The PDK used here is ASAP7 with modified .lib files: the timing, capacitance and power values were changed, while the .lef, .gds and wire RC files are unchanged. All results below are for the modified .lib, and differ from what the original PDK gives.

===== config.mk =====
export PLATFORM = asap7
export DESIGN_NAME = time_sequencer
export DESIGN_NICKNAME = d
export VERILOG_FILES = /design/src/rtl/time_sequencer.sv
export SDC_FILE = /design/constraint.sdc
export NUM_CORES = 1
export LEC_CHECK = 0
export BUFFER_PORTS_ARGS = -buffer_cell BUFx3_ASAP7_75t_R
export CORE_MARGIN = 1
export CORE_UTILIZATION = 55
export CORNER = WC
export CTS_BUF_LIST = BUFx2_ASAP7_75t_R BUFx4_ASAP7_75t_R BUFx8_ASAP7_75t_R
export DETAILED_ROUTE_END_ITERATION = 10
export PLACE_DENSITY = 0.83
export SYNTH_ARGS = -nofsm -noshare
export SYNTH_HDL_FRONTEND = slang
export SYNTH_SLANG_ARGS = --single-unit
export WC_NLDM_LIB_FILES = /design/modified/asap7sc7p5t_AO_RVT_SS_nldm_211120.lib /design/modified/asap7sc7p5t_INVBUF_RVT_SS_nldm_220122.lib /design/modified/asap7sc7p5t_OA_RVT_SS_nldm_211120.lib /design/modified/asap7sc7p5t_SIMPLE_RVT_SS_nldm_211120.lib /design/modified/asap7sc7p5t_SEQ_RVT_SS_nldm_220123.lib

===== constraint.sdc =====
# times in ps, capacitances in fF
create_clock -name clock -period 1760 [get_ports clock]
set_clock_uncertainty 10 [all_clocks]
set_input_delay 176 -clock clock [delete_from_list [all_inputs] [get_ports clock]]
set_output_delay 176 -clock clock [all_outputs]
set_load 2 [all_outputs]

===== src/rtl/time_sequencer.sv =====
// Clock-setting sequencer: one-second prescaler, button sync/edge detect, RUN/SET_HR/SET_MIN FSM
// and per-digit increment/wrap strobes derived from the current digit values.
module time_sequencer #(
  parameter int TICK_DIV   = 32768,
  parameter int HOLD_TICKS = 1
) (
  input  logic        clock,
  input  logic        n_reset,
  input  logic        mode_btn,
  input  logic        adv_btn,
  input  logic [23:0] digits,
  output logic [5:0]  inc,
  output logic [5:0]  zero,
  output logic [1:0]  mode,
  output logic        sec_pulse
);

  localparam int PW       = $clog2(TICK_DIV);
  localparam int RPT_PER  = TICK_DIV / 4;
  localparam int HOLD_CYC = HOLD_TICKS * TICK_DIV;
  localparam int RW       = $clog2(HOLD_CYC + RPT_PER + 1);

  typedef enum logic [1:0] {
    RUN     = 2'b00,
    SET_HR  = 2'b01,
    SET_MIN = 2'b10
  } state_t;

  logic          r_rst_n;
  logic [PW-1:0] r_presc;
  logic [1:0]    r_mode_sync, r_adv_sync;
  logic          r_mode_prev, r_adv_prev;
  logic          r_mode_ev, r_adv_ev;
  logic          r_rpt_arm;
  logic [RW-1:0] r_rpt_cnt;
  state_t        r_mode;
  logic          r_stb_run, r_stb_hr, r_stb_min, r_stb_clr;

  logic w_tick, w_rpt, w_adv_ev;
  logic w_m0, w_m1, w_m2, w_m3, w_h23, w_z4, w_z5;

  // Assertion is immediate; release takes effect one edge later so the count starts clean.
  always_ff @(posedge clock or negedge n_reset) begin
    if (!n_reset) r_rst_n <= 1'b0;
    else          r_rst_n <= 1'b1;
  end

  always_ff @(posedge clock or negedge r_rst_n) begin
    if (!r_rst_n) begin
      r_mode_sync <= '0;
      r_adv_sync  <= '0;
      r_mode_prev <= 1'b0;
      r_adv_prev  <= 1'b0;
      r_mode_ev   <= 1'b0;
      r_adv_ev    <= 1'b0;
    end else begin
      r_mode_sync <= {r_mode_sync[0], mode_btn};
      r_adv_sync  <= {r_adv_sync[0], adv_btn};
      r_mode_prev <= r_mode_sync[1];
      r_adv_prev  <= r_adv_sync[1];
      r_mode_ev   <= r_mode_sync[1] & ~r_mode_prev;
      r_adv_ev    <= r_adv_sync[1] & ~r_adv_prev;
    end
  end

  assign w_tick   = (r_presc == PW'(TICK_DIV - 1));
  // The counter sits at HOLD_CYC once per repeat period after the initial hold has elapsed.
  assign w_rpt    = r_rpt_arm & r_adv_sync[1] & (r_rpt_cnt == RW'(HOLD_CYC));
  assign w_adv_ev = r_adv_ev | w_rpt;

  always_ff @(posedge clock or negedge r_rst_n) begin
    if (!r_rst_n) begin
      r_presc   <= '0;
      sec_pulse <= 1'b0;
      r_mode    <= RUN;
      r_stb_run <= 1'b0;
      r_stb_hr  <= 1'b0;
      r_stb_min <= 1'b0;
      r_stb_clr <= 1'b0;
      r_rpt_arm <= 1'b0;
      r_rpt_cnt <= '0;
    end else begin
      r_stb_hr  <= 1'b0;
      r_stb_min <= 1'b0;
      r_stb_clr <= 1'b0;
      sec_pulse <= w_tick;
      r_stb_run <= w_tick && (r_mode == RUN);
      r_presc   <= w_tick ? '0 : r_presc + 1'b1;

      if (!r_adv_sync[1]) r_rpt_arm <= 1'b0;
      if (r_rpt_arm)
        r_rpt_cnt <= (r_rpt_cnt == RW'(HOLD_CYC + RPT_PER - 1)) ? RW'(HOLD_CYC)
                                                                 : r_rpt_cnt + 1'b1;

      if (r_mode_ev) begin
        r_rpt_arm <= 1'b0;
        case (r_mode)
          RUN:     r_mode <= SET_HR;
          SET_HR:  r_mode <= SET_MIN;
          default: begin
            r_mode    <= RUN;
            r_stb_clr <= 1'b1;
            r_presc   <= '0;
          end
        endcase
      end else if (w_adv_ev && (r_mode != RUN)) begin
        if (r_mode == SET_HR) r_stb_hr  <= 1'b1;
        else                  r_stb_min <= 1'b1;
        if (r_adv_ev) begin
          r_rpt_arm <= 1'b1;
          r_rpt_cnt <= RW'(1);
        end
      end
    end
  end

  assign mode = r_mode;

  // Out-of-range digit values are treated as already at their maximum.
  assign w_m0  = digits[3:0]   >= 4'd9;
  assign w_m1  = digits[7:4]   >= 4'd5;
  assign w_m2  = digits[11:8]  >= 4'd9;
  assign w_m3  = digits[15:12] >= 4'd5;
  assign w_h23 = (digits[23:20] >= 4'd2) && (digits[19:16] >= 4'd3);
  assign w_z4  = (digits[19:16] >= 4'd9) || w_h23;
  assign w_z5  = w_h23 || (digits[23:20] >= 4'd2);

  always_comb begin
    inc  = '0;
    zero = '0;
    if (r_stb_run) begin
      inc[0] = 1'b1;
      inc[1] = w_m0;
      inc[2] = w_m0 & w_m1;
      inc[3] = w_m0 & w_m1 & w_m2;
      inc[4] = w_m0 & w_m1 & w_m2 & w_m3;
      inc[5] = w_m0 & w_m1 & w_m2 & w_m3 & w_z4;
      zero   = {w_z5, w_z4, w_m3, w_m2, w_m1, w_m0} & inc;
    end
    if (r_stb_hr) begin
      inc[4]  = 1'b1;
      inc[5]  = w_z4;
      zero[4] = w_z4;
      zero[5] = w_z4 & w_z5;
    end
    if (r_stb_min) begin
      inc[2]  = 1'b1;
      inc[3]  = w_m2;
      zero[2] = w_m2;
      zero[3] = w_m2 & w_m3;
    end
    if (r_stb_clr) begin
      inc[1:0]  = 2'b11;
      zero[1:0] = 2'b11;
    end
  end

endmodule


===== asap7_excerpts/config.mk =====
# Excerpt of asap7/config.mk
# A value set with ?= is a default, which the design's own settings replace.
export DONT_USE_CELLS          = *x1p*_ASAP7* *xp*_ASAP7*
export DONT_USE_CELLS          += SDF* ICG*
export IO_PLACER_H             ?= M4
export IO_PLACER_V             ?= M5
export MIN_ROUTING_LAYER       ?= M2
export MIN_CLK_ROUTING_LAYER   ?= M4
export MAX_ROUTING_LAYER       ?= M7

===== asap7_excerpts/tech.lef =====
# Excerpt of asap7/lef/asap7_tech_1x_201209.lef
LAYER M2
  TYPE ROUTING ;
  DIRECTION HORIZONTAL ;
  WIDTH 0.018 ;
  PITCH 0.045 0.036 ;
END M2
LAYER M3
  TYPE ROUTING ;
  DIRECTION VERTICAL ;
  PITCH 0.036 ;
  WIDTH 0.018 ;
END M3
LAYER M4
  TYPE ROUTING ;
  DIRECTION HORIZONTAL ;
  PITCH 0.048 ;
  WIDTH 0.024 ;
END M4
LAYER M5
  TYPE ROUTING ;
  DIRECTION VERTICAL ;
  PITCH 0.048 ;
  WIDTH 0.024 ;
END M5
LAYER M6
  TYPE ROUTING ;
  DIRECTION HORIZONTAL ;
  PITCH 0.064 ;
  WIDTH 0.032 ;
END M6
LAYER M7
  TYPE ROUTING ;
  DIRECTION VERTICAL ;
  PITCH 0.064 ;
  WIDTH 0.032 ;
  TYPE ROUTING ;
  DIRECTION VERTICAL ;
END M7
# Excerpt of asap7/lef/asap7sc7p5t_28_R_1x_220121a.lef
SITE asap7sc7p5t
  CLASS CORE ;
  SIZE 0.054 BY 0.270 ;
END asap7sc7p5t

===== asap7_excerpts/setRC.tcl =====
# Excerpt of asap7/setRC.tcl
# Resistance in kohm and capacitance in fF, per um of wire. Final timing uses extracted values instead.
set_layer_rc -layer M2 -resistance 4.62311E-02 -capacitance 1.84542E-01
set_layer_rc -layer M3 -resistance 3.63251E-02 -capacitance 1.53955E-01
set_layer_rc -layer M4 -resistance 2.03083E-02 -capacitance 1.89434E-01
set_layer_rc -layer M5 -resistance 1.93005E-02 -capacitance 1.71593E-01
set_layer_rc -layer M6 -resistance 1.18619E-02 -capacitance 1.76146E-01
set_layer_rc -layer M7 -resistance 1.25311E-02 -capacitance 1.47030E-01
set_wire_rc -signal -resistance 3.23151E-02 -capacitance 1.73323E-01
set_wire_rc -clock -resistance 5.13971E-02 -capacitance 1.44549E-01

===== asap7_excerpts/modified/cells.lib =====
/* modified .lib: these are not the original PDK's values */
/* An excerpt, not the whole library; the values are the modified ones that the flow read. Cells:
   for some kinds of gate, the type with the most instances after synthesis. It also covers part of
   the worst setup path after layout. Some of that path's arcs have their delay table, with only the
   index points near the path's slews and loads. The other tables are samples, cut to their first
   index points. All files have the units and conditions of the first. Other cells, attributes and
   tables are omitted. */
/* /design/modified/asap7sc7p5t_AO_RVT_SS_nldm_211120.lib (modified) */
library (asap7sc7p5t_AO_RVT_SS_nldm_211120) {
  delay_model : table_lookup;
  capacitive_load_unit (1,ff);
  leakage_power_unit : "1pW";
  time_unit : "1ps";
  voltage_unit : "1V";
  nom_voltage : 0.63;
  lu_table_template (delay_template_7x7_x1) {
    variable_1 : input_net_transition;
    variable_2 : total_output_net_capacitance;
  }
  cell (AO21x1_ASAP7_75t_R) {
    area : 0.08748;
    leakage_power () {
      value : 4212.3;
    }
    pin (Y) {
      direction : output;
      function : "(A1 * A2) + (B)";
      timing () {
        related_pin : "A1";
        timing_sense : positive_unate;
        timing_type : combinational;
        cell_rise (delay_template_7x7_x1) {
          index_1 ("80, 160");
          index_2 ("0.72, 1.44, 2.88");
          values ( \
            "76.8889, 87.3748, 106.71", \
            "94.7757, 105.751, 125.36" \
          );
        }
      }
    }
    pin (A1) {
      direction : input;
      capacitance : 0.463055;
    }
    pin (A2) {
      direction : input;
      capacitance : 0.475427;
    }
    pin (B) {
      direction : input;
      capacitance : 0.476227;
    }
  }
}
/* /design/modified/asap7sc7p5t_INVBUF_RVT_SS_nldm_220122.lib (modified) */
library (asap7sc7p5t_INVBUF_RVT_SS_nldm_211120) {
  lu_table_template (delay_template_7x7_x1) {
    variable_1 : input_net_transition;
    variable_2 : total_output_net_capacitance;
  }
  cell (BUFx2_ASAP7_75t_R) {
    area : 0.0729;
    leakage_power () {
      value : 2791.13;
    }
    pin (Y) {
      direction : output;
      function : "A";
    }
    pin (A) {
      direction : input;
      capacitance : 0.400135;
    }
  }
  cell (BUFx3_ASAP7_75t_R) {
    area : 0.08748;
    pin (Y) {
      direction : output;
      function : "A";
      timing () {
        related_pin : "A";
        timing_sense : positive_unate;
        timing_type : combinational;
        cell_rise (delay_template_7x7_x1) {
          index_1 ("40, 80");
          index_2 ("1.44, 2.88, 5.76");
          values ( \
            "52.8038, 58.6959, 69.0929", \
            "67.9386, 74.0738, 84.7454" \
          );
        }
      }
    }
    pin (A) {
      direction : input;
      capacitance : 0.464289;
    }
  }
  cell (INVx1_ASAP7_75t_R) {
    area : 0.04374;
    leakage_power () {
      value : 1145.6;
    }
    pin (Y) {
      direction : output;
      function : "!A";
      timing () {
        related_pin : "A";
        timing_sense : negative_unate;
        timing_type : combinational;
        cell_rise (delay_template_7x7_x1) {
          index_1 ("40, 80");
          index_2 ("0.72, 1.44, 2.88");
          values ( \
            "25.2096, 33.5328, 46.1322", \
            "33.4124, 45.0019, 62.405" \
          );
        }
      }
    }
    pin (A) {
      direction : input;
      capacitance : 0.4688;
    }
  }
}
/* /design/modified/asap7sc7p5t_OA_RVT_SS_nldm_211120.lib (modified) */
library (asap7sc7p5t_OA_RVT_SS_nldm_211120) {
  lu_table_template (delay_template_7x7_x1) {
    variable_1 : input_net_transition;
    variable_2 : total_output_net_capacitance;
  }
  cell (OAI21x1_ASAP7_75t_R) {
    area : 0.11664;
    leakage_power () {
      value : 2825.63;
    }
    pin (Y) {
      direction : output;
      function : "(!A1 * !A2) + (!B)";
      timing () {
        related_pin : "A1";
        timing_sense : negative_unate;
        timing_type : combinational;
        cell_rise (delay_template_7x7_x1) {
          index_1 ("5, 10");
          index_2 ("0.72, 1.44, 2.88");
          values ( \
            "27.504, 36.0147, 52.7747", \
            "30.0717, 38.542, 55.4225" \
          );
        }
      }
    }
    pin (A1) {
      direction : input;
      capacitance : 0.894569;
    }
    pin (A2) {
      direction : input;
      capacitance : 0.760699;
    }
    pin (B) {
      direction : input;
      capacitance : 1.01578;
    }
  }
}
/* /design/modified/asap7sc7p5t_SIMPLE_RVT_SS_nldm_211120.lib (modified) */
library (asap7sc7p5t_SIMPLE_RVT_SS_nldm_211120) {
  lu_table_template (delay_template_7x7_x1) {
    variable_1 : input_net_transition;
    variable_2 : total_output_net_capacitance;
  }
  power_lut_template (power_template_7x7_x1) {
    variable_1 : input_transition_time;
    variable_2 : total_output_net_capacitance;
  }
  cell (AND3x1_ASAP7_75t_R) {
    area : 0.08748;
    leakage_power () {
      value : 2186.31;
    }
    pin (Y) {
      direction : output;
      function : "(A * B * C)";
      timing () {
        related_pin : "C";
        timing_sense : positive_unate;
        timing_type : combinational;
        cell_rise (delay_template_7x7_x1) {
          index_1 ("40, 80");
          index_2 ("0.72, 1.44");
          values ( \
            "75.0455, 85.7706", \
            "86.161, 97.1865" \
          );
        }
      }
      internal_power () {
        related_pin : "C";
        rise_power (power_template_7x7_x1) {
          index_1 ("5, 10");
          index_2 ("0.72, 1.44, 2.88");
          values ( \
            "0.107425, 0.111417, 0.115522", \
            "0.104862, 0.108765, 0.112866" \
          );
        }
      }
    }
    pin (A) {
      direction : input;
      capacitance : 0.581588;
    }
    pin (B) {
      direction : input;
      capacitance : 0.541801;
    }
    pin (C) {
      direction : input;
      capacitance : 0.540964;
    }
  }
  cell (NAND2x1_ASAP7_75t_R) {
    area : 0.08748;
    leakage_power () {
      value : 1642.04;
    }
    pin (Y) {
      direction : output;
      function : "(!A) + (!B)";
      timing () {
        related_pin : "A";
        timing_sense : negative_unate;
        timing_type : combinational;
        cell_rise (delay_template_7x7_x1) {
          index_1 ("5, 10, 20");
          index_2 ("0.72, 1.44, 2.88");
          values ( \
            "28.6828, 37.7777, 55.5843", \
            "31.8334, 41.0064, 58.8869", \
            "38.6122, 47.7295, 65.6106" \
          );
        }
      }
      internal_power () {
        related_pin : "B";
        rise_power (power_template_7x7_x1) {
          index_1 ("5, 10, 20");
          index_2 ("0.72, 1.44, 2.88");
          values ( \
            "0.218316, 0.225145, 0.230112", \
            "0.20935, 0.2179, 0.223822", \
            "0.202387, 0.206999, 0.215633" \
          );
        }
      }
    }
    pin (A) {
      direction : input;
      capacitance : 0.934148;
    }
    pin (B) {
      direction : input;
      capacitance : 0.933688;
    }
  }
  cell (NOR2x1_ASAP7_75t_R) {
    area : 0.08748;
    leakage_power () {
      value : 1623.04;
    }
    pin (Y) {
      direction : output;
      function : "(!A * !B)";
      timing () {
        related_pin : "A";
        timing_sense : negative_unate;
        timing_type : combinational;
        cell_rise (delay_template_7x7_x1) {
          index_1 ("5, 10, 20");
          index_2 ("0.72, 1.44");
          values ( \
            "25.9371, 34.5863", \
            "28.9728, 37.6862", \
            "34.2281, 43.0065" \
          );
        }
      }
    }
    pin (A) {
      direction : input;
      capacitance : 0.742762;
    }
    pin (B) {
      direction : input;
      capacitance : 0.754967;
    }
  }
  cell (OR3x1_ASAP7_75t_R) {
    area : 0.08748;
    leakage_power () {
      value : 2751.98;
    }
    pin (Y) {
      direction : output;
      function : "(A) + (B) + (C)";
      timing () {
        related_pin : "A";
        timing_sense : positive_unate;
        timing_type : combinational;
        cell_rise (delay_template_7x7_x1) {
          index_1 ("5, 10");
          index_2 ("0.72, 1.44");
          values ( \
            "26.3736, 33.0549", \
            "28.7645, 35.4788" \
          );
        }
      }
    }
    pin (A) {
      direction : input;
      capacitance : 0.477786;
    }
    pin (B) {
      direction : input;
      capacitance : 0.444486;
    }
    pin (C) {
      direction : input;
      capacitance : 0.444939;
    }
  }
  cell (TIEHIx1_ASAP7_75t_R) {
    area : 0.04374;
    leakage_power () {
      value : 2.46017;
    }
    pin (H) {
      direction : output;
      function : "1";
    }
  }
  cell (XOR2x2_ASAP7_75t_R) {
    area : 0.16038;
    leakage_power () {
      value : 6681.81;
    }
    pin (Y) {
      direction : output;
      function : "(A * !B) + (!A * B)";
      timing () {
        related_pin : "A";
        timing_sense : positive_unate;
        timing_type : combinational;
        when : "!B";
        cell_rise (delay_template_7x7_x1) {
          index_1 ("5, 10, 20");
          index_2 ("1.44, 2.88, 5.76");
          values ( \
            "55.0742, 65.2538, 82.7932", \
            "57.5027, 67.6605, 85.1875", \
            "61.686, 71.8435, 89.3423" \
          );
        }
      }
    }
    pin (A) {
      direction : input;
      capacitance : 0.703222;
    }
    pin (B) {
      direction : input;
      capacitance : 0.747959;
    }
  }
}
/* /design/modified/asap7sc7p5t_SEQ_RVT_SS_nldm_220123.lib (modified) */
library (asap7sc7p5t_SEQ_RVT_SS_nldm_220123) {
  lu_table_template (delay_template_7x7) {
    variable_1 : input_net_transition;
    variable_2 : total_output_net_capacitance;
  }
  power_lut_template (passive_power_template_7x1) {
    variable_1 : input_transition_time;
  }
  cell (DFFASRHQNx1_ASAP7_75t_R) {
    area : 0.37908;
    leakage_power () {
      value : 9210.1;
    }
    pin (QN) {
      direction : output;
      function : "IQN";
      timing () {
        related_pin : "CLK";
        timing_sense : non_unate;
        timing_type : rising_edge;
        cell_fall (delay_template_7x7) {
          index_1 ("40, 80");
          index_2 ("1.44, 2.88");
          values ( \
            "129.71, 147.761", \
            "143.746, 161.798" \
          );
        }
      }
    }
    pin (CLK) {
      direction : input;
      capacitance : 0.329826;
      internal_power () {
        when : "(!D * !RESETN * !SETN * !QN)";
        rise_power (passive_power_template_7x1) {
          index_1 ("5, 10");
          values ( \
            "0.191041, 0.189626" \
          );
        }
      }
    }
    pin (D) {
      direction : input;
      capacitance : 0.401136;
    }
    pin (RESETN) {
      direction : input;
      capacitance : 0.535059;
    }
    pin (SETN) {
      direction : input;
      capacitance : 0.780072;
    }
    ff (IQN,IQNN) {
      clear : "!SETN";
      clocked_on : "CLK";
      next_state : "!D";
      preset : "!RESETN";
    }
  }
}

Results with the modified .lib:
The excerpt's cells in the synthesized netlist
Cells by type
  DFFASRHQNx1: number 48, total area 18.196 um^2
  AND3x1: number 18, total area 1.575 um^2
  INVx1: number 18, total area 0.787 um^2
  NAND2x1: number 15, total area 1.312 um^2
  OR3x1: number 14, total area 1.225 um^2
  BUFx2: number 12, total area 0.875 um^2
  OAI21x1: number 9, total area 1.050 um^2
  AO21x1: number 8, total area 0.700 um^2
  XOR2x2: number 5, total area 0.802 um^2
  NOR2x1: number 2, total area 0.175 um^2
  TIEHIx1: number 1, total area 0.044 um^2
  other types (19): number 66, total area 7.377 um^2
  total: number 216, total area 34.117 um^2

Slew, load and delay along the final worst setup path
Extracted parasitics: loads include the wires, and delays are computed at the effective capacitance, not at the whole load.
Start of the path
  path kind: flip-flop to output port
  launch clock arrival: 123.7 ps
Arc by arc
  DFFASRHQNx1: arc CLK->QN, edge in and out rise->fall, wire delay to the input 0.0 ps, input slew 75.7 ps, output load 1.47 fF, arc delay 142.6 ps
  INVx1: arc A->Y, edge in and out fall->rise, wire delay to the input 0.1 ps, input slew 56.9 ps, output load 0.56 fF, arc delay 26.6 ps
  AND3x1: arc B->Y, edge in and out rise->rise, wire delay to the input 0.0 ps, input slew 30.8 ps, output load 2.72 fF, arc delay 99.7 ps
  AO21x1: arc A1->Y, edge in and out rise->rise, wire delay to the input 0.4 ps, input slew 87.5 ps, output load 1.88 fF, arc delay 95.0 ps
  AND3x1: arc C->Y, edge in and out rise->rise, wire delay to the input 0.2 ps, input slew 69.0 ps, output load 1.06 fF, arc delay 88.2 ps
  BUFx3: arc A->Y, edge in and out rise->rise, wire delay to the input 0.1 ps, input slew 46.4 ps, output load 2.22 fF, arc delay 58.4 ps
At the end point
  arrival: 635.1 ps
  required time: 1574.0 ps
  setup slack: 938.9 ps

Results with the modified .lib:
==> out/qor.yml <==
max-cap-violations: 0
synth_compound_area_share_pct: 9.06
hp-class: "input pin to flop"
clockRootBuffer: "BUFx2"
synth_comb_area_leader: "simple AND/OR/NAND/NOR gates"
slowest_stage: "DFFASRHQNx1"
setup.worst_path.start: "r_stb_run$_DFF_PN0_"
synth_seq_area_share_pct: 53.3
die_height_microns: 9.88
drcViolationCount: 0
drive_above_1_share_pct: 35.0
rows: 28
syn_area_per_cell_sq_um: 0.158
grt_overflow: 0
path_class: "flop to primary output"
path_clk_slew_ps: 76
crit_chain: "INVx1 > AND3x1 > AO21x1 > AND3x1 > BUFx3"
setup_ws_ps: 939
synthesis.area_sq_um: 34.1
ys_ff_latch: 48
core_sq_um: 59.2
synthTopCellsByArea: "DFFASRHQNx1, AND3x1, NAND2x1, OR3x1, AND2x2"
cp-end-kind: "primary output"
leakage_nw: 750
synth_fa_ha_area_share_pct: 0
hold_viol: 0
holdPathStages: 1
r2r-end: "r_rpt_cnt[7]$_DFF_PN0_"
cp_max_fo: 4
grt_pass1_wl_microns: 933
slew_violations: 0
period_share_pct: 46.7
peakVddDrop_mv: 0.423
cts_buffers: 5
floorplan.initialDensity_pct: 57.6
crit_top_cell: "AND3x1"
post_dp_cell_area_sq_um: 39.9
netlist.top_cell.by_area: "DFFASRHQNx1"
cts_resized: 0
drt_iter0_drc: 79
slew-limit-headroom_pct: 52.7
finalInstanceArea_sq_um: 40.6
yosysWarnings: 1
numPortBuffers: 41
period_needed_ps: 821
clock-sinks: 48
r2r_slack_ps: 1043
grt_pass1_vias: 2079
synth_top_area_share_pct: 53.3
place_hpwl_microns: 421
ios: 43
worst_pin_slew_ps: 151
pre_cts_slack_ps: 941
routed_via_density: 6.10
min_to: "r_adv_sync[0]$_DFF_PN0_"
required_ps: 1574
cts_tree: "built"
ys_types: 30
via_count: 2152
dieWidth_microns: 9.88
critPathMaxStageDelay_ps: 143
syn_inst: 216
rsz0062_at_grt: "false"
place_congestion: 0.518
wl_per_cell_microns: 1.52
hold_start: "adv_btn"
cp-start-kind: "flop"
clock_path_buffers: 2
diodes: 0
critPathArrivalTime_ps: 635
ant_nets: 0
totalWireLength_microns: 536
holdWs_ps: 28.2
nNetsFinal: 324
crit_family: "simple AND/OR/NAND/NOR gates"
p_per_area_mw_per_mm2: 1370
finalSetupViolCount: 0
yosys.area_share.simple_pct: 26.4
rr_worst_depth: 4
status: "finished, final reports clean"
cts-htree-levels: 2
path_buf_inv: 2
insertion_delay_ps: 126
setup_tns_ps: 0
grt_max_degree: 37
syn_to_final_growth_pct: 19.1
grt_usage_pct: 7.24
clock.fmax_mhz: 1220
fillers: 324
synth_xor_area_share_pct: 3.76
first_pass_iters: 3
dieArea_sq_um: 97.5
r2r-start: "r_rpt_arm$_DFF_PN0_"
-- worst max-delay path by stage --
stage                         end  slack, ps  cells after the start
after floorplan           zero[4]        912                      6
after detailed placement   inc[5]        941                      6
final                     zero[2]        939                      5
after CTS                 zero[2]        931                      5
after global placement    zero[4]        944                      6
after global routing      zero[2]        909                      5
-- cells in the mapped netlist --
library cell and count:
OR5x2 1, OR2x2 7, NAND2x1 15, AND2x2 12
TIEHIx1 1, AND3x1 18, OR3x2 1, AO31x2 1
AND4x2 1, AND4x1 3, OR4x1 4, BUFx2 12
AO21x1 8, OAI21x1 9, NOR2x1 2, DFFASRHQNx1 48
XNOR2x2 3, XOR2x2 5, INVx1 18, BUFx6f 5
OR3x1 14, OA211x2 6, AND5x1 1, OR4x2 2
BUFx4f 1, OA21x2 4, AND2x4 2, OR5x1 5
NOR2x2 1, AND3x2 6
-- cell families (layout without fill, tap and decap cells) --
| logic type | count (synthesis) | count (layout) |
|---|---|---|
| buf+inv | 36 | 69 |
| flops | 48 | 48 |
| simple gates | 95 | 95 |
| compound gates | 28 | 28 |
| xor+xnor | 8 | 8 |
| other cells | 1 | 49 |
-- what timing repair did --
item	4_1_cts	5_1_grt
endpoints found under the hold margin	1	0
hold buffers	1	0
setup buffers	0	0
-- power by group --
part | switching (W) | internal, W | total [W]
clock | 0.00000589 | 0.00000530 | 0.0000112
sequential | 0.00000413 | 0.0000208 | 0.0000251
combinational | 0.00000616 | 0.0000128 | 0.0000195
-- routing by layer --
metal,wire [microns],global-route usage [%]
M2,195,15.9
M3,267,14.9
M4,65,2.77
M5,8,1.81
M6,0,0
M7,0,0
-- state kept, by name (all words and copies together) (netlist names) --
name / flops
r_stb_run: 1
r_stb_min: 1
r_rpt_arm: 1
r_mode_sync: 2
r_stb_clr: 1
r_mode_ev: 1
r_adv_ev: 1
r_rst_n: 1
r_rpt_cnt: 16
mode: 2
r_adv_sync: 2
r_mode_prev: 1
r_presc: 15
sec_pulse: 1
r_adv_prev: 1
r_stb_hr: 1
-- layout make-up --
class | instances | area [sq um] | share of cell area, %
inverter | 18 | 0.802 | 1.97
tap | 56 | 1.63 | 4.02
timing repair buffer | 43 | 3.81 | 9.36
sequential | 48 | 18.2 | 44.8
clock buffer | 8 | 0.685 | 1.69
multi-input combinational | 131 | 13.4 | 32.9
tie | 49 | 2.14 | 5.27
-- through the flow --
step,util (%),power [W],instances
after global routing,68.6,0.0000581,353
after floorplan,-,0.0000419,264
final,68.6,0.0000558,353
after global placement,67.4,0.0000446,344
after CTS,68.6,0.0000561,353
after detailed placement,67.4,0.0000451,344
-- placed cells by master (no fill, tap or decap) --
cell	instances
OA21x2	4
OR5x1	5
NAND2x1	15
OR3x2	1
XOR2x2	5
OR4x1	4
AND4x2	1
AND4x1	3
AND2x2	12
NOR2x2	1
OR2x2	7
OR5x2	1
AO21x1	8
INVx1	17
BUFx2	8
INVx2	1
DFFASRHQNx1	48
BUFx6f	1
AO31x2	1
BUFx8	1
OAI21x1	9
AND2x4	2
NOR2x1	2
AND5x1	1
AND3x1	18
BUFx3	41
TIEHIx1	49
OA211x2	6
XNOR2x2	3
OR4x2	2
OR3x1	14
AND3x2	6
No activity file was read; power rests on OpenSTA's default activity.
